===== src/rtl/note_display_sequencer_pkg.sv =====
// Shared scan codes, state encodings and helpers for the note display sequencer.
package note_seq_pkg;

   localparam logic [7:0] NOTE_C   = 8'h23;
   localparam logic [7:0] NOTE_D   = 8'h2D;
   localparam logic [7:0] NOTE_E   = 8'h3A;
   localparam logic [7:0] NOTE_F   = 8'h2B;
   localparam logic [7:0] NOTE_G   = 8'h1B;
   localparam logic [7:0] NOTE_A   = 8'h4B;
   localparam logic [7:0] NOTE_B   = 8'h21;
   localparam logic [7:0] SC_ESC   = 8'h76;
   localparam logic [7:0] SC_BREAK = 8'hF0;
   localparam logic [7:0] SC_EXT   = 8'hE0;

   typedef enum logic [1:0] {
      DEC_IDLE,
      DEC_BRK,
      DEC_EXT,
      DEC_EXT_BRK
   } dec_state_t;

   typedef enum logic {
      D_IDLE,
      D_SHOW
   } disp_state_t;

   function automatic logic is_note(input logic [7:0] code);
      case (code)
         NOTE_C, NOTE_D, NOTE_E, NOTE_F, NOTE_G, NOTE_A, NOTE_B: return 1'b1;
         default:                                                return 1'b0;
      endcase
   endfunction

endpackage


===== src/rtl/note_display_sequencer_if.sv =====
// Keyboard byte stream in, vga scan code and status out.
interface note_display_sequencer_if #(
   parameter int DEPTH = 4
);
   import note_seq_pkg::*;

   logic [7:0]              rx_data;
   logic                    rx_valid;
   logic                    vsync;
   logic [7:0]              scan;
   logic [$clog2(DEPTH):0]  queue_count;
   logic                    overflow;
   logic                    showing;

   modport master (
      output rx_data, rx_valid, vsync,
      input  scan, queue_count, overflow, showing
   );

   modport slave (
      input  rx_data, rx_valid, vsync,
      output scan, queue_count, overflow, showing
   );

endinterface


===== src/rtl/note_display_sequencer_fifo.sv =====
// Synchronous FIFO for queued note codes; flush empties it in one cycle.
module note_fifo
   import note_seq_pkg::*;
#(
   parameter int DEPTH = 4,
   parameter int WIDTH = 8
) (
   input  logic                     clk_100MHz,
   input  logic                     reset,
   input  logic                     push,
   input  logic [WIDTH-1:0]         push_data,
   input  logic                     pop,
   input  logic                     flush,
   output logic [WIDTH-1:0]         pop_data,
   output logic [$clog2(DEPTH):0]   count,
   output logic                     full,
   output logic                     empty
);

   localparam int AW = $clog2(DEPTH);

   logic [WIDTH-1:0] mem [DEPTH];
   logic [AW-1:0]    wr_ptr;
   logic [AW-1:0]    rd_ptr;
   logic [AW:0]      count_q;
   logic             do_push;
   logic             do_pop;

   assign full     = (count_q == (AW+1)'(DEPTH));
   assign empty    = (count_q == '0);
   assign count    = count_q;
   assign pop_data = mem[rd_ptr];

   // A full queue still takes a push when the head leaves in the same cycle.
   assign do_pop  = pop & ~empty & ~flush;
   assign do_push = push & ~flush & (~full | do_pop);

   // Pointer and occupancy tracking.
   always_ff @(posedge clk_100MHz) begin
      if (reset || flush) begin
         wr_ptr  <= '0;
         rd_ptr  <= '0;
         count_q <= '0;
      end else begin
         if (do_push) wr_ptr <= wr_ptr + 1'b1;
         if (do_pop)  rd_ptr <= rd_ptr + 1'b1;
         case ({do_push, do_pop})
            2'b10:   count_q <= count_q + 1'b1;
            2'b01:   count_q <= count_q - 1'b1;
            default: count_q <= count_q;
         endcase
      end
   end

   // Storage array; contents are don't-care while the slot is unoccupied.
   always_ff @(posedge clk_100MHz) begin
      if (do_push) mem[wr_ptr] <= push_data;
   end

endmodule


===== src/rtl/note_display_sequencer.sv =====
// Decodes PS/2 scan codes into a note queue and steps the displayed note on frame boundaries.
//
// Decoder states:
//   DEC_IDLE    | waiting for a make code or prefix
//   DEC_BRK     | F0 seen, next byte is the released key
//   DEC_EXT     | E0 seen, extended key follows
//   DEC_EXT_BRK | E0 F0 seen, next byte is an ignored extended release
// Display states:
//   D_IDLE      | nothing held, waiting for a queued note at a frame tick
//   D_SHOW      | a note is on screen, counting frames
module note_display_sequencer
   import note_seq_pkg::*;
#(
   parameter int         DEPTH       = 4,
   parameter int         HOLD_FRAMES = 30,
   parameter logic [7:0] BLANK_CODE  = 8'h00
) (
   input  logic                  clk_100MHz,
   input  logic                  reset,
   note_display_sequencer_if.slave bus
);

   localparam int            CW       = $clog2(HOLD_FRAMES) + 1;
   localparam logic [CW-1:0] CNT_LAST = CW'(HOLD_FRAMES - 1);

   logic                    vsync_d;
   logic                    frame_tick;

   dec_state_t              dec_q, dec_d;
   logic [7:0]              held_q, held_d;
   logic                    esc_pending_q;
   logic                    esc_set;
   logic                    dec_push;

   disp_state_t             disp_q, disp_d;
   logic [7:0]              scan_q, scan_d;
   logic                    showing_q, showing_d;
   logic [CW-1:0]           cnt_q, cnt_d;
   logic                    overflow_q;
   logic                    esc_clr;

   logic                    fifo_push;
   logic                    fifo_pop;
   logic                    fifo_flush;
   logic [7:0]              fifo_head;
   logic [$clog2(DEPTH):0]  fifo_count;
   logic                    fifo_full;
   logic                    fifo_empty;

   assign frame_tick = bus.vsync & ~vsync_d;

   // Edge detector for the vga vsync.
   always_ff @(posedge clk_100MHz) begin
      if (reset) vsync_d <= 1'b0;
      else       vsync_d <= bus.vsync;
   end

   // Decoder next state; only acts on received bytes.
   always_comb begin
      dec_d    = dec_q;
      held_d   = held_q;
      esc_set  = 1'b0;
      dec_push = 1'b0;
      if (bus.rx_valid) begin
         case (dec_q)
            DEC_IDLE: begin
               if (bus.rx_data == SC_BREAK) begin
                  dec_d = DEC_BRK;
               end else if (bus.rx_data == SC_EXT) begin
                  dec_d = DEC_EXT;
               end else if (is_note(bus.rx_data)) begin
                  // A repeat of the still-held key is typematic, not a new press.
                  dec_push = (bus.rx_data != held_q);
                  held_d   = bus.rx_data;
               end else if (bus.rx_data == SC_ESC) begin
                  esc_set = 1'b1;
               end
            end
            DEC_BRK: begin
               if (bus.rx_data == held_q) held_d = 8'h00;
               dec_d = DEC_IDLE;
            end
            DEC_EXT: begin
               dec_d = (bus.rx_data == SC_BREAK) ? DEC_EXT_BRK : DEC_IDLE;
            end
            default: dec_d = DEC_IDLE;
         endcase
      end
   end

   // Decoder registers and the pending escape request.
   always_ff @(posedge clk_100MHz) begin
      if (reset) begin
         dec_q         <= DEC_IDLE;
         held_q        <= 8'h00;
         esc_pending_q <= 1'b0;
      end else begin
         dec_q  <= dec_d;
         held_q <= held_d;
         if (esc_set)      esc_pending_q <= 1'b1;
         else if (esc_clr) esc_pending_q <= 1'b0;
      end
   end

   // Display next state; evaluated only on frame ticks so the glyph never tears.
   always_comb begin
      disp_d     = disp_q;
      scan_d     = scan_q;
      showing_d  = showing_q;
      cnt_d      = cnt_q;
      fifo_pop   = 1'b0;
      fifo_flush = 1'b0;
      esc_clr    = 1'b0;
      if (frame_tick) begin
         if (esc_pending_q) begin
            fifo_flush = 1'b1;
            esc_clr    = 1'b1;
            scan_d     = SC_ESC;
            showing_d  = 1'b0;
            disp_d     = D_IDLE;
         end else begin
            case (disp_q)
               D_IDLE: begin
                  if (!fifo_empty) begin
                     fifo_pop  = 1'b1;
                     scan_d    = fifo_head;
                     cnt_d     = '0;
                     showing_d = 1'b1;
                     disp_d    = D_SHOW;
                  end
               end
               default: begin
                  if (cnt_q < CNT_LAST) begin
                     cnt_d = cnt_q + 1'b1;
                  end else if (!fifo_empty) begin
                     fifo_pop = 1'b1;
                     scan_d   = fifo_head;
                     cnt_d    = '0;
                  end else begin
                     scan_d    = BLANK_CODE;
                     showing_d = 1'b0;
                     disp_d    = D_IDLE;
                  end
               end
            endcase
         end
      end
   end

   // Display registers.
   always_ff @(posedge clk_100MHz) begin
      if (reset) begin
         disp_q    <= D_IDLE;
         scan_q    <= BLANK_CODE;
         showing_q <= 1'b0;
         cnt_q     <= '0;
      end else begin
         disp_q    <= disp_d;
         scan_q    <= scan_d;
         showing_q <= showing_d;
         cnt_q     <= cnt_d;
      end
   end

   // A flush in the same cycle swallows the new note.
   assign fifo_push = dec_push & ~fifo_flush;

   // Sticky drop flag, cleared only by escape.
   always_ff @(posedge clk_100MHz) begin
      if (reset)                                      overflow_q <= 1'b0;
      else if (esc_clr)                               overflow_q <= 1'b0;
      else if (fifo_push && fifo_full && !fifo_pop)   overflow_q <= 1'b1;
   end

   note_fifo #(
      .DEPTH (DEPTH),
      .WIDTH (8)
   ) u_fifo (
      .clk_100MHz (clk_100MHz),
      .reset      (reset),
      .push       (fifo_push),
      .push_data  (bus.rx_data),
      .pop        (fifo_pop),
      .flush      (fifo_flush),
      .pop_data   (fifo_head),
      .count      (fifo_count),
      .full       (fifo_full),
      .empty      (fifo_empty)
   );

   assign bus.scan        = scan_q;
   assign bus.showing     = showing_q;
   assign bus.overflow    = overflow_q;
   assign bus.queue_count = fifo_count;

endmodule

===== src/flat_wrapper.sv =====
// flat-port wrapper written by rule: the top's interface ports become plain ports
module note_display_sequencer_flat import note_seq_pkg::*;
#(
   parameter int         DEPTH       = 4,
   parameter int         HOLD_FRAMES = 30,
   parameter logic [7:0] BLANK_CODE  = 8'h00
)
  (clk_100MHz, reset, bus_rx_data, bus_rx_valid, bus_vsync, bus_scan, bus_queue_count, bus_overflow, bus_showing);
  note_display_sequencer_if #(.DEPTH(DEPTH)) bus_i ();
  input  logic clk_100MHz;
  input  logic reset;
  input wire logic [$bits(bus_i.rx_data)-1:0] bus_rx_data;
  input wire logic [$bits(bus_i.rx_valid)-1:0] bus_rx_valid;
  input wire logic [$bits(bus_i.vsync)-1:0] bus_vsync;
  output wire logic [$bits(bus_i.scan)-1:0] bus_scan;
  output wire logic [$bits(bus_i.queue_count)-1:0] bus_queue_count;
  output wire logic [$bits(bus_i.overflow)-1:0] bus_overflow;
  output wire logic [$bits(bus_i.showing)-1:0] bus_showing;
  assign bus_i.rx_data = bus_rx_data;
  assign bus_i.rx_valid = bus_rx_valid;
  assign bus_i.vsync = bus_vsync;
  assign bus_scan = bus_i.scan;
  assign bus_queue_count = bus_i.queue_count;
  assign bus_overflow = bus_i.overflow;
  assign bus_showing = bus_i.showing;
  note_display_sequencer #(.DEPTH(DEPTH), .HOLD_FRAMES(HOLD_FRAMES), .BLANK_CODE(BLANK_CODE)) u_core (.clk_100MHz(clk_100MHz), .reset(reset), .bus(bus_i));
endmodule

===== config.mk =====
export PLATFORM = ihp-sg13g2
export DESIGN_NAME = note_display_sequencer_flat
export DESIGN_NICKNAME = d
export VERILOG_FILES = /design/src/rtl/note_display_sequencer_pkg.sv /design/src/rtl/note_display_sequencer_if.sv /design/src/rtl/note_display_sequencer_fifo.sv /design/src/rtl/note_display_sequencer.sv /design/src/flat_wrapper.sv
export SDC_FILE = /design/constraint.sdc
export NUM_CORES = 1
export LEC_CHECK = 0
export BUFFER_PORTS_ARGS = -buffer_cell sg13g2_buf_4
export CORE_UTILIZATION = 40
export CTS_CLUSTER_SIZE = 6
export DETAILED_ROUTE_END_ITERATION = 10
export SYNTH_ARGS = -nofsm -noshare
export SYNTH_HDL_FRONTEND = slang
export SYNTH_SLANG_ARGS = --single-unit

===== constraint.sdc =====
create_clock -name clk_100MHz -period 1.49 [get_ports clk_100MHz]
set_input_delay 0.149 -clock clk_100MHz [delete_from_list [all_inputs] [get_ports clk_100MHz]]
set_output_delay 0.149 -clock clk_100MHz [all_outputs]
set_load 0.01 [all_outputs]

===== ihp-sg13g2_excerpts/config.mk =====
# Some lines of ihp-sg13g2/config.mk
# A value set with ?= is a default, which the design's own settings replace.
export DONT_USE_CELLS += \
sg13g2_lgcp_1 \
sg13g2_sighold \
sg13g2_slgcp_1 \
sg13g2_dfrbp_2
export MIN_ROUTING_LAYER    ?= Metal2
export MAX_ROUTING_LAYER    ?= Metal5

===== ihp-sg13g2_excerpts/tech.lef =====
# Some lines of ihp-sg13g2/lef/sg13g2_tech.lef
LAYER Metal1
  TYPE ROUTING ;
  DIRECTION HORIZONTAL ;
  PITCH 0.42 ;
  WIDTH 0.16 ;
END Metal1
LAYER Metal2
  TYPE ROUTING ;
  DIRECTION VERTICAL ;
  PITCH 0.48 ;
  WIDTH 0.20 ;
END Metal2
LAYER Metal3
  TYPE ROUTING ;
  DIRECTION HORIZONTAL ;
  PITCH 0.42 ;
  WIDTH 0.20 ;
END Metal3
LAYER Metal4
  TYPE ROUTING ;
  DIRECTION VERTICAL ;
  PITCH 0.48 ;
  WIDTH 0.20 ;
END Metal4
LAYER Metal5
  TYPE ROUTING ;
  DIRECTION HORIZONTAL ;
  PITCH 0.42 ;
  WIDTH 0.20 ;
END Metal5
# Some lines of ihp-sg13g2/lef/sg13g2_stdcell.lef
SITE CoreSite
  CLASS CORE ;
  SIZE 0.48 BY 3.78 ;
END CoreSite

===== ihp-sg13g2_excerpts/setRC.tcl =====
# Some lines of ihp-sg13g2/setRC.tcl
# Resistance in kohm and capacitance in pF, per um of wire. Final timing uses extracted values instead.
set_layer_rc -layer Metal2 -resistance 2.53519E-03 -capacitance 1.69121E-04
set_layer_rc -layer Metal3 -resistance 1.54329E-03 -capacitance 1.82832E-04
set_layer_rc -layer Metal4 -resistance 6.31424E-04 -capacitance 1.66454E-04
set_layer_rc -layer Metal5 -resistance 6.84051E-04 -capacitance 8.57431E-05
set_wire_rc -signal -resistance 2.07259E-03 -capacitance 1.73072E-04
set_wire_rc -clock -resistance 2.48603E-03 -capacitance 1.44812E-04

===== ihp-sg13g2_excerpts/cells.lib =====
/* Excerpt of the cell library that the flow read, with its values unchanged. Cells: for some kinds
   of gate, the type with the most instances after synthesis of run 1. It also covers part of the
   worst setup path after layout of run 1. Some of that path's arcs have their delay table, in full.
   Where several tables fit an arc's edges, the slowest sets its delay; tables that set no delay on
   this path are left out. Further tables are examples, with their first few index points only.
   Everything else is left out. */
/* ihp-sg13g2/lib/sg13g2_stdcell_typ_1p20V_25C.lib */
library (sg13g2_stdcell_typ_1p20V_25C) {
  delay_model : table_lookup;
  capacitive_load_unit (1,pf);
  leakage_power_unit : "1pW";
  time_unit : "1ns";
  voltage_unit : "1V";
  nom_temperature : 25;
  nom_voltage : 1.2;
  operating_conditions (sg13g2_stdcell_typ_1p20V_25C) {
    process : 1;
    temperature : 25;
    voltage : 1.2;
  }
  power_lut_template (POWER_7x7ds1) {
    variable_1 : input_transition_time;
    variable_2 : total_output_net_capacitance;
  }
  lu_table_template (TIMING_DELAY_7x7ds1) {
    variable_1 : input_net_transition;
    variable_2 : total_output_net_capacitance;
  }
  power_lut_template (passive_POWER_7x1ds1) {
    variable_1 : input_transition_time;
  }
  cell (sg13g2_a21oi_1) {
    area : 9.072;
    cell_leakage_power : 114.477;
    pin (Y) {
      direction : "output";
      function : "!((A1*A2)+B1)";
    }
    pin (A1) {
      direction : "input";
      capacitance : 0.00301392;
    }
    pin (A2) {
      direction : "input";
      capacitance : 0.00304949;
    }
    pin (B1) {
      direction : "input";
      capacitance : 0.00287829;
    }
  }
  cell (sg13g2_dfrbpq_1) {
    area : 48.9888;
    cell_leakage_power : 510.516;
    pin (Q) {
      direction : "output";
      function : "IQ";
    }
    pin (CLK) {
      direction : "input";
      capacitance : 0.00276968;
      internal_power () {
        rise_power (passive_POWER_7x1ds1) {
          index_1 ("0.0186, 0.0966, 0.174");
          values ( \
            "0.0110468, 0.0106605, 0.0106869" \
          );
        }
      }
    }
    pin (D) {
      direction : "input";
      capacitance : 0.00141962;
    }
    pin (RESET_B) {
      direction : "input";
      capacitance : 0.00508666;
    }
    ff (IQ,IQN) {
      clear : "RESET_B'";
      clocked_on : "CLK";
      next_state : "D";
    }
  }
  cell (sg13g2_mux2_1) {
    area : 18.144;
    cell_leakage_power : 246.339;
    pin (X) {
      direction : "output";
      function : "(!S*A0)+(S*A1)";
      timing () {
        related_pin : "S";
        timing_sense : negative_unate;
        timing_type : combinational;
        when : "(A0 * !A1)";
        cell_rise (TIMING_DELAY_7x7ds1) {
          index_1 ("0.0186, 0.0966, 0.174, 0.3294, 0.6408, 1.263, 2.5074");
          index_2 ("0.001, 0.0234, 0.039, 0.0648, 0.108, 0.18, 0.3");
          values ( \
            "0.115562, 0.184804, 0.228487, 0.300162, 0.420002, 0.619189, 0.950864", \
            "0.148863, 0.218209, 0.261906, 0.333675, 0.453421, 0.652689, 0.984593", \
            "0.169573, 0.238893, 0.282511, 0.354227, 0.473924, 0.673092, 1.00505", \
            "0.198968, 0.268352, 0.312032, 0.383808, 0.503451, 0.702602, 1.03451", \
            "0.239616, 0.309238, 0.352924, 0.424786, 0.544443, 0.743686, 1.07545", \
            "0.291374, 0.361519, 0.405289, 0.477068, 0.596893, 0.796155, 1.12786", \
            "0.354329, 0.426147, 0.46997, 0.541779, 0.661602, 0.861093, 1.19323" \
          );
        }
      }
      internal_power () {
        related_pin : "S";
        rise_power (POWER_7x7ds1) {
          index_1 ("0.0186, 0.0966");
          index_2 ("0.001, 0.0234, 0.039");
          values ( \
            "0.00907677, 0.00945737, 0.00948487", \
            "0.00898543, 0.00934673, 0.00940513" \
          );
        }
      }
    }
    pin (A0) {
      direction : "input";
      capacitance : 0.00278055;
    }
    pin (A1) {
      direction : "input";
      capacitance : 0.00288461;
    }
    pin (S) {
      direction : "input";
      capacitance : 0.00505031;
    }
  }
  cell (sg13g2_nand3b_1) {
    area : 12.7008;
    pin (Y) {
      direction : "output";
      function : "!(!A_N*B*C)";
      timing () {
        related_pin : "B";
        timing_sense : negative_unate;
        timing_type : combinational;
        cell_fall (TIMING_DELAY_7x7ds1) {
          index_1 ("0.0186, 0.0966, 0.174, 0.3294, 0.6408, 1.263, 2.5074");
          index_2 ("0.001, 0.0234, 0.039, 0.0648, 0.108, 0.18, 0.3");
          values ( \
            "0.0562315, 0.19242, 0.285745, 0.439816, 0.697499, 1.12695, 1.84265", \
            "0.0810279, 0.225939, 0.319727, 0.47418, 0.73225, 1.16213, 1.87851", \
            "0.0980159, 0.25704, 0.352557, 0.507577, 0.765987, 1.19567, 1.91296", \
            "0.121287, 0.31072, 0.413477, 0.572987, 0.832639, 1.26295, 1.97972", \
            "0.153734, 0.397579, 0.516569, 0.692803, 0.964421, 1.39853, 2.11516", \
            "0.200712, 0.527741, 0.677613, 0.888549, 1.195, 1.65775, 2.38904", \
            "0.271947, 0.712413, 0.913553, 1.18291, 1.56147, 2.09513, 2.89043" \
          );
        }
      }
    }
    pin (A_N) {
      direction : "input";
      capacitance : 0.00222256;
    }
    pin (B) {
      direction : "input";
      capacitance : 0.00297309;
    }
    pin (C) {
      direction : "input";
      capacitance : 0.00298984;
    }
  }
  cell (sg13g2_nor2_1) {
    area : 7.2576;
    cell_leakage_power : 82.9235;
    pin (Y) {
      direction : "output";
      function : "!(A+B)";
    }
    pin (A) {
      direction : "input";
      capacitance : 0.00304068;
    }
    pin (B) {
      direction : "input";
      capacitance : 0.00291906;
    }
  }
}

# Word-level counts from Yosys, hierarchy flattened
# Memory sizes are Yosys's and may differ from the RTL's. A register that Yosys moved wholly into a read port is not among the register bits.
# Index checks and enable logic that the tools add are counted.
# totals
regBits	36
ram_bits	32
memories	1
# mem_list
name	depth	word_bits	rd	rd_ports_with_merged_regs	write_ports	line_no	rtl
u_core.u_fifo.mem	4	8	1	1	1	note_display_sequencer_fifo.sv:22	logic [WIDTH-1:0] mem [DEPTH];
# classes
addsub	5
magnitude_cmp	1
n_eq_ne	25
mux	55
bitwise_logic	12
reduce_logical	16
# op_table
cell	n
8-bit two-way mux	9
8-bit by 6-bit equality test with 1-bit output, second input constant	5
1-bit two-way mux	35
6-bit two-way mux	3
8-bit by 7-bit equality test with 1-bit output, second input constant	2
8-bit equality test, second input constant	2
8-bit case mux with 2 select lines	1
2-bit two-way mux	5
8-bit by 5-bit equality test with 1-bit output, second input constant	1
8-bit equality test	1
8-bit inequality test	1
7-bit OR reduction	1
6-bit by 1-bit adder with 6-bit output, second input constant	1
1-bit AND	6
6-bit by 5-bit < comparator with 1-bit output, second input constant	1
3-bit by 1-bit inequality test with 1-bit output, second input constant	2
3-bit by 2-bit inequality test with 1-bit output, second input constant	2
3-bit case mux with 2 select lines	1
6-bit AND reduction	1
2-bit nonzero test	3
1-bit NOT	5
2-bit by 1-bit adder with 2-bit output, second input constant	2
2-bit by 1-bit equality test with 1-bit output, second input constant	2
2-bit equality test, second input constant	2
other kinds (16)	20

# Longest topological paths before layout
# Gate-level depths: netlist of run 1.
# logic_depth
ltp_word	17
ltp_mapped	9
depth_no_buf	6

# By module
# Synthesis of run 1 repeated with hierarchy kept, for this count alone.
# unflattened
hier_cells	326
area_unflattened_um2	6421.0
# modules_own_cells
mod	instances	cells_per_inst	area_per_inst_um2
note_fifo	1	132	3409.3
note_display_sequencer	1	194	3011.8

# Worst setup path before layout of run 1
# No wires, ideal clock.
# synth_timing
path_type	in2reg
startpoint	in bus_rx_data[6]
endpoint	mem u_core.u_fifo.mem[0][1]
setup_ns	0.122
arrival_time_ns	1.310
path_slack_ns	0.058
cell_stages	9
n_path_buf	3
path_cell_list	buf_4 or2_1 nand4_1 a221oi_1 and3_1 buf_8 and2_2 buf_8 mux2_1
# synth_via
elab_chain_cells	17
# synth_rtl
element	line_no	rtl
start, declared	flat_wrapper.sv:12	input wire logic [$bits(bus_i.rx_data)-1:0] bus_rx_data;
8-bit by 6-bit equality test with 1-bit output, or another cell as far along	note_display_sequencer_pkg.sv:28	case (code)
7-bit OR reduction	note_display_sequencer_pkg.sv:28	
1-bit two-way mux	note_display_sequencer_pkg.sv:28	
1-bit two-way mux	note_display_sequencer.sv:69	end else if (bus.rx_data == SC_EXT) begin
1-bit two-way mux	note_display_sequencer.sv:67	if (bus.rx_data == SC_BREAK) begin
1-bit two-way mux	note_display_sequencer.sv:65	case (dec_q)
1-bit two-way mux	note_display_sequencer.sv:64	if (bus.rx_valid) begin
1-bit two-way mux	note_display_sequencer.sv:71	end else if (is_note(bus.rx_data)) begin
1-bit two-way mux	note_display_sequencer.sv:69	
1-bit two-way mux (*)	note_display_sequencer.sv:67	
1-bit two-way mux (*)	note_display_sequencer.sv:65	
1-bit two-way mux (*)	note_display_sequencer.sv:64	
1-bit AND (*)	note_display_sequencer.sv:166	assign fifo_push = dec_push & ~fifo_flush;
1-bit AND (*) (2 in a row)	note_display_sequencer_fifo.sv:36	assign do_push = push & ~flush & (~full | do_pop);
1-bit two-way mux (*)	note_display_sequencer_fifo.sv:57	if (do_push) mem[wr_ptr] <= push_data;
1-bit two-way mux (not written as such) (*)	note_display_sequencer_fifo.sv:57	
end, declared	note_display_sequencer_fifo.sv:22	
# Mark *: on every way between the ends. The rest lies on a longest branch, timed or not. The select of a mux whose other input is x is not followed.

# Final worst setup path of run 1
# layout_timing
startpoint	reg u_core.cnt_q[2]
endpoint	mem u_core.u_fifo.mem[2][2]
# layout_via
elab_chain_cells	11
# layout_rtl
element	line_no	rtl
start, declared	note_display_sequencer.sv:38	logic [CW-1:0] cnt_q, cnt_d;
start signal, assigned	note_display_sequencer.sv:161	cnt_q <= cnt_d;
6-bit by 5-bit < comparator with 1-bit output	note_display_sequencer.sv:133	if (cnt_q < CNT_LAST) begin
1-bit two-way mux	note_display_sequencer.sv:133	
1-bit two-way mux	note_display_sequencer.sv:122	case (disp_q)
1-bit two-way mux	note_display_sequencer.sv:115	if (esc_pending_q) begin
1-bit two-way mux	note_display_sequencer.sv:114	if (frame_tick) begin
1-bit AND (2 in a row)	note_display_sequencer_fifo.sv:35	assign do_pop = pop & ~empty & ~flush;
1-bit bitwise OR	note_display_sequencer_fifo.sv:36	
1-bit AND	note_display_sequencer_fifo.sv:36	
1-bit two-way mux	note_display_sequencer_fifo.sv:57	
1-bit two-way mux (not written as such)	note_display_sequencer_fifo.sv:57	
# No other way between the ends.

# Cells and area after synthesis of run 1, for the excerpt's cell types
# synth_cells_by_type
lib_cell	n	area_um2
dfrbpq_1	70	3429.2
mux2_1	37	671.3
nor2_1	24	174.2
a21oi_1	23	208.7
nand3b_1	3	38.1
types not in the excerpt (27)	175	2055.6
total	332	6577.0

# Worst setup path after layout of run 1, arc by arc
# With extracted wires. A load is pins plus wire; the timer also models wire resistance, so a delay can differ from the table's value at that load.
# layout_launch
path_type	reg2reg
launch_clock_arrival_ns	0.3286
# layout_arcs
lib_cell	arc	edge_in_out	wire_delay_in_ns	input_transition_ns	fanout	load_cap_pF	arc_delay_ns
dfrbpq_1	CLK -> Q	rise -> rise	0.0000	0.0320	4	0.0186	0.2139
nand3_1	B -> Y	rise -> fall	0.0001	0.0830	1	0.0066	0.1100
o21ai_1	A1 -> Y	fall -> rise	0.0001	0.0808	2	0.0089	0.1457
a21o_1	A1 -> X	rise -> rise	0.0001	0.1217	2	0.0084	0.1484
and3_1	A -> X	rise -> rise	0.0001	0.0492	5	0.0215	0.1716
nand3b_1	B -> Y	rise -> fall	0.0003	0.1044	1	0.0087	0.1332
buf_8	A -> X	fall -> fall	0.0000	0.1014	8	0.0552	0.1208
mux2_1	S -> X	fall -> rise	0.0010	0.0372	1	0.0084	0.1464
# layout_capture
arrival_time_ns	1.5207
required_time_ns	1.6981
path_slack_ns	0.1774

==> metrics.txt, run 1 <==
status finished with violations; violations in the final reports max-fanout violations; Synth Area per Inst 19.8 sq um; RSZ-0062 raised after global routing no; global-route wire length before repair 16800 um; Worst-Margin Slew between 0.3 and 0.4 ns; largest net degree at the start of global routing 17; Min-Delay Path Class in2reg; deepest clock path buffer count 2; Placed Area 7330 sq um; Fmax about 0.76 GHz; Placed Cells 433; DP HPWL between 7000 and 8000 um; Die W between 150 and 200 um; most frequent cells in the layout dfrbpq_1, tiehi, mux2_1, buf_1; nets ~470; clock slew at reported path FFs around 0.030 ns; Rel. slew slack 0.868; diode count 0; post-route setup TNS 0 ns; DP Worst Slack around 0.036 ns; Metal2 WL 5500 um; Core ar. 15900 sq um; P_leak about 550 nW; I/O pin total 25; CP delay by family, top simple AND/OR/NAND/NOR gates; final hold violation count 0; PwrDens 637 nW/um^2; Global Route Usage Sum 0.0561; design area 7840 sq um; Synthesis Warnings 1; Port Buffer Count 24; startpoint types flop; CTS tree done; area grow syn2layout 19.2%; Seq/Total Area, Yosys 0.521; max-fanout violation count 1; minimum clock period between 1 and 1.5 ns; layout filler cell count approximately 920; vias in the first global route between 2000 and 3000; Hold Path Sink u_core.u_fifo.mem[0][3]$_DFFE_PP_; WP data required 1.70 ns; DR WL/cell between 20 and 25 um; initial antenna violation count 0; CP max stage delay roughly 0.21 ns; Cell Chain, Critical Path nand3_1, o21ai_1, a21o_1, and3_1, nand3b_1, buf_8, mux2_1; Mapped Cells about 330; Synth Flop Type dfrbpq_1; final std cells w/o fill 465; total Metal4 wirelength after detailed routing approximately 63 um; CP max-delay cell dfrbpq_1; # setup viols final 0; starting density of the core 0.413; Die Ht around 160 um; PnR worst setup slack 0.177 ns; DRT iter0 DRCs roughly 110; final core utilization 0.492; share of cells above drive strength 1 0.110; Synth Cell Area 6580 sq um; Cells on Worst Hold Path 2; fin. max-slew vios 0; row cnt 33; TritonCTS sink count 70; HP Start bus_rx_data[3]; # Taps 0; critical path peak fanout 8; Clock Skew 0.00712 ns; clock latency on the worst-skew pair 0.33 ns; Final ANT Viol Nets 0; Clock Tree Root buf_4; Unique masters post-synth 32; final worst path period share 0.881; Buf+Inv Stages, Crit Path 1; Die Area approximately 27000 sq um; aggregate routed wire length 9970 um; CP Class reg2reg; CTS HTree Levels 4; CTS buffer count 17; Worst R2R Path Depth 7; DR pass1 iterations 4; Metal3 WL post-DR around 4400 um; DR vias between 2000 and 2500; DR DRC count 0; vias per std cell between 5 and 6; total grt overflow 0; MaxCap Viol Count 0; worst reg2reg startpoint u_core.cnt_q[2]$_SDFFE_PP0P_; endpoint class of the critical path flop; routability cong. approximately 0.46; R2R Path End u_core.u_fifo.mem[2][2]$_DFFE_PP_; FF+latch count, synth 70; worst reg-to-reg setup slack 0.18 ns; WP data arrival ~1.5 ns; peak supply drop ~5000 uV
==> logic make-up (layout without fill, tap and decap cells) <==
group / count (synthesis) / count (layout) / share of synthesized area
and+or+nand+nor: 128 / 128 / 0.175
DFF: 70 / 70 / 0.521
muxes: 45 / 45 / 0.148
AOI/OAI and AO/OA: 39 / 39 / 0.0579
buffers and inverters: 36 / 100 / 0.0673
xor gates and xnor gates: 13 / 13 / 0.0287
other: 1 / 70 / 0.00110
==> power breakdown <==
part	internal, W	switching [W]
clock	0.000828	0.000509
sequential	0.00277	0.0000939
combinational	0.000447	0.000341
==> metrics by stage <==
stage	hold slack, ns	total power, W
final	0.0457	0.00499
after CTS	0.0302	0.00503
after global routing	0.0269	0.00521
after floorplan	0.239	0.00343
after detailed placement	0.266	0.00368
after global placement	0.264	0.00366
==> final cells by class <==
| cell class | instances | area, sq um | area share |
|---|---|---|---|
| flip-flops and latches | 70 | 3430 | 0.437 |
| multi-input cells | 225 | 2700 | 0.345 |
| repair buffers | 58 | 675 | 0.0861 |
| tie cells | 70 | 508 | 0.0648 |
| clock buffers | 17 | 392 | 0.0500 |
| inverters | 15 | 81.6 | 0.0104 |
| clock inverters | 10 | 54.4 | 0.00694 |
==> sequential cells by signal, indices dropped and copies added (netlist names), named ones only <==
signal	count
u_core.bus.overflow	1
u_core.bus.scan	8
u_core.bus.showing	1
u_core.cnt_q	6
u_core.dec_q	2
u_core.disp_q	1
u_core.esc_pending_q	1
u_core.held_q	8
u_core.u_fifo.count	3
u_core.u_fifo.mem	32
u_core.u_fifo.rd_ptr	2
u_core.u_fifo.wr_ptr	2
u_core.vsync_d	1
==> worst max-delay path by stage <==
| stage | from | end | slack [ns] | cells after the start |
|---|---|---|---|---|
| floorplan | bus_rx_data[6] | u_core.u_fifo.mem[0][1]$_DFFE_PP_ | 0.06 | 9 |
| global placement | bus_rx_data[3] | u_core.held_q[6]$_SDFFE_PP0P_ | 0.11 | 8 |
| detailed placement | bus_rx_data[3] | u_core.held_q[2]$_SDFFE_PP0P_ | 0.04 | 8 |
| CTS | u_core.cnt_q[2]$_SDFFE_PP0P_ | u_core.u_fifo.mem[2][2]$_DFFE_PP_ | 0.12 | 7 |
| global route | u_core.cnt_q[3]$_SDFFE_PP0P_ | u_core.bus.scan[0]$_SDFFE_PP0P_ | 0.01 | 8 |
| finish | u_core.cnt_q[2]$_SDFFE_PP0P_ | u_core.u_fifo.mem[2][2]$_DFFE_PP_ | 0.18 | 7 |
==> synth_stat cells (10+ instances only) <==
| cell type | instances | area share |
|---|---|---|
| dfrbpq_1 | 70 | 0.52 |
| mux2_1 | 37 | 0.10 |
| nor2_1 | 24 | 0.026 |
| a21oi_1 | 23 | 0.032 |
| nor3_1 | 19 | 0.026 |
| and2_1 | 15 | 0.021 |
| inv_1 | 15 | 0.012 |
| nor2b_1 | 15 | 0.021 |
| nand3_1 | 12 | 0.017 |
| nand2_1 | 11 | 0.012 |
| buf_1 | 10 | 0.011 |
| nand2b_1 | 10 | 0.014 |
| xor2_1 | 10 | 0.022 |
==> layer usage <==
metal | track usage | share of wire
Metal3 | 0.0877 | 0.44
Metal5 | 0 | 0
Metal2 | 0.143 | 0.55
Metal4 | 0 | 0.0063
==> repair_timing <==
item / 4_1_cts / 5_1_grt
endpoints found under the setup margin: 0 / 7
gates resized for setup: 0 / 2
hold buffers: 3 / 0
hold endpoints to repair: 3 / 0
setup buffers: 0 / 2
Note: power is estimated with default switching activity, not from simulation.
==> run 2, diff against run 1 <==
- ABC_AREA: default -> 1
==> metrics.txt, run 2 <==
worst reg2reg startpoint u_core.cnt_q[0]$_SDFFE_PP0P_; combinational power share 0.055; area grow syn2layout 21.6%; DR pass1 iterations 4; worst reg-to-reg setup slack 0.14 ns; total grt overflow 0; deepest clock path buffer count 2; violations in the final reports max-fanout violations; vias per std cell between 5 and 6; DR WL/cell 19.4 um; Min-Delay Path Class in2reg; Core ar. 15700 sq um; most frequent cells in the layout dfrbpq_1, tiehi, nand2_1, o21ai_1, inv_1; share of total power in the clock network 0.318; TritonCTS sink count 70; max reg flops 32; Unique masters post-synth 27; top cell type's share of synthesized area 0.534; Mapped Cells 427; MaxCap Viol Count 0; nets 565; Die Area 26200 sq um; Rel. slew slack 0.899; Cell Chain, Critical Path inv_1, nand2_1, nand3_1, nand2_1, nand2_1, nand2_1, nor2b_2, inv_2, nor2_2, nand2_2, buf_2, o21ai_1; initial antenna violation count 0; WP data required roughly 1.7 ns; clock slew at reported path FFs 0.03 ns; CTS tree done; global-route wire length before repair about 18000 um; FF+latch count, synth 70; DRT iter0 DRCs between 100 and 150; Fmax about 0.74 GHz; CP max stage delay 0.20 ns; Area contributors post-synth dfrbpq_1, o21ai_1, nand2_1; DR vias ~2900; CP delay by family, top simple AND/OR/NAND/NOR gates; starting density of the core 0.408; CP Class reg2reg; Synth Cell Area 6420 sq um; DR DRC count 0; largest net degree at the start of global routing 17; fin. max-slew vios 0; PwrDens 539 nW/um^2; DP HPWL roughly 8400 um; minimum clock period about 1.3 ns; final std cells w/o fill ~560; final worst path period share 0.905; CP Depth 12; clock latency on the worst-skew pair roughly 0.33 ns; Final ANT Viol Nets 0; status finished with violations; Port Buffer Count 24; Buf+Inv Stages, Crit Path 3; Placed Cells between 500 and 600; final hold violation count 0; Switch Pwr 0.000674 W; Global Route Usage Sum 0.0591; DP Worst Slack -0.0156 ns; WP data arrival 1.54 ns; Synth Flop Type dfrbpq_1; Largest Register u_core.u_fifo.mem; P_leak between 500 and 600 nW; Seq pwr share 0.627; worst hold slack about 0.027 ns; Worst R2R Path Depth 12; Metal2 WL about 6000 um; Clock Skew 0.00266 ns; row cnt 33; diode count 0; Synth top cells by count dfrbpq_1, nand2_1, o21ai_1; Worst-Margin Slew approximately 0.25 ns; critical path peak fanout 8; layout filler cell count between 900 and 1000; I/O pin total 25; total Metal4 wirelength after detailed routing 113 um; Worst Setup EP u_core.u_fifo.mem[1][2]$_DFFE_PP_; final core utilization 0.496; endpoint class of the critical path flop; CP max-delay cell dfrbpq_1; routability cong. between 0.4 and 0.5; PnR worst setup slack 0.142 ns; cell accounting for the most synthesized area dfrbpq_1; Die W between 150 and 200 um; Seq/Total Area, Yosys 0.534; Metal3 WL post-DR approximately 4800 um; startpoint types flop; Top cell by count, worst path nand2_1; design area roughly 8000 sq um; Clock Tree Root buf_4; RSZ-0062 raised after global routing no; Die Ht 162 um; Net Sw Frac 0.160; CTS HTree Levels 4; aggregate routed wire length 10900 um; crit path launch u_core.cnt_q[0]$_SDFFE_PP0P_; vias in the first global route roughly 2900; max-fanout violation count 1; Int Pwr 0.00354 W; Placed Area ~7300 sq um; top-count cell post-synth dfrbpq_1; Synth Area per Inst between 15 and 20 sq um; share of cells above drive strength 1 0.114; Synthesis Warnings 1; peak supply drop around 11000 uV; CTS buffer count 17; R2R Path End u_core.u_fifo.mem[1][2]$_DFFE_PP_; # Taps 0; # setup viols final 0
run 2: cell families (layout without fill, tap and decap cells):
kind of cell	count (synthesis)	in the layout	share of synthesized area
other	1	70	0.00113
DFF	70	70	0.534
buffers and inverters	70	135	0.0757
xor gates and xnor gates	10	10	0.0226
and+or+nand+nor	158	158	0.198
AOI/OAI and AO/OA	118	118	0.169
run 2: power by group through the flow:
stage / registers [W] / logic [W] / clock network (W)
after floorplan: 0.00266 / 0.000152 / 0
after global placement: 0.00267 / 0.000224 / 0
after detailed placement: 0.00267 / 0.000227 / 0
after CTS: 0.00264 / 0.000230 / 0.00138
after global routing: 0.00264 / 0.000264 / 0.00147
final: 0.00264 / 0.000230 / 0.00134
run 2: routing by layer:
layer,part of all wire,global-route usage
Metal4,0.010,0.000521
Metal5,0,0
Metal2,0.55,0.145
Metal3,0.44,0.0965
run 2: how the worst min path moves through the flow:
stage | from | to | slack, ns | cells after the start
final | bus_rx_data[1] | u_core.held_q[1]$_SDFFE_PP0P_ | 0.03 | 3
after global routing | bus_rx_data[1] | u_core.held_q[1]$_SDFFE_PP0P_ | 0.01 | 3
after CTS | bus_rx_data[1] | u_core.held_q[1]$_SDFFE_PP0P_ | 0.02 | 3
after detailed placement | u_core.cnt_q[5]$_SDFFE_PP0P_ | u_core.cnt_q[5]$_SDFFE_PP0P_ | 0.27 | 2
after global placement | u_core.cnt_q[5]$_SDFFE_PP0P_ | u_core.cnt_q[5]$_SDFFE_PP0P_ | 0.26 | 2
after floorplan | u_core.u_fifo.mem[1][7]$_DFFE_PP_ | u_core.u_fifo.mem[1][7]$_DFFE_PP_ | 0.25 | 2
run 2: final cells by class:
| class | count | area [sq um] | area share |
|---|---|---|---|
| Multi-Input combinational cell | 286 | 2510 | 0.321 |
| Clock buffer | 17 | 392 | 0.0502 |
| Inverter | 53 | 296 | 0.0379 |
| Tie cell | 70 | 508 | 0.0650 |
| Timing Repair Buffer | 55 | 622 | 0.0797 |
| Clock inverter | 10 | 54.4 | 0.00697 |
| Sequential cell | 70 | 3430 | 0.439 |
run 2: repair_timing:
action / 4_1_cts / 5_1_grt
pin swaps: 1 / 1
setup buffers: 2 / 1
endpoints found under the setup margin: 1 / 9
hold buffers: 1 / 0
endpoints found under the hold margin: 1 / 0
gates resized for setup: 0 / 5
run 2: worst reg2reg max path, stage by stage (launching register included):
cell and delay [ns]:
dfrbpq_1 0.20, inv_1 0.04, nand2_1 0.05, nand3_1 0.08, nand2_1 0.10, nand2_1 0.09
nand2_1 0.06, nor2b_2 0.16, inv_2 0.06, nor2_2 0.07, nand2_2 0.06, buf_2 0.13
o21ai_1 0.10
run 2: per-stage QoR:
stage,setup TNS (ns),total power [W]
after global routing,0,0.00438
after detailed placement,-0.0156,0.00290
after floorplan,0,0.00282
after global placement,0,0.00289
final,0,0.00421
after CTS,0,0.00425
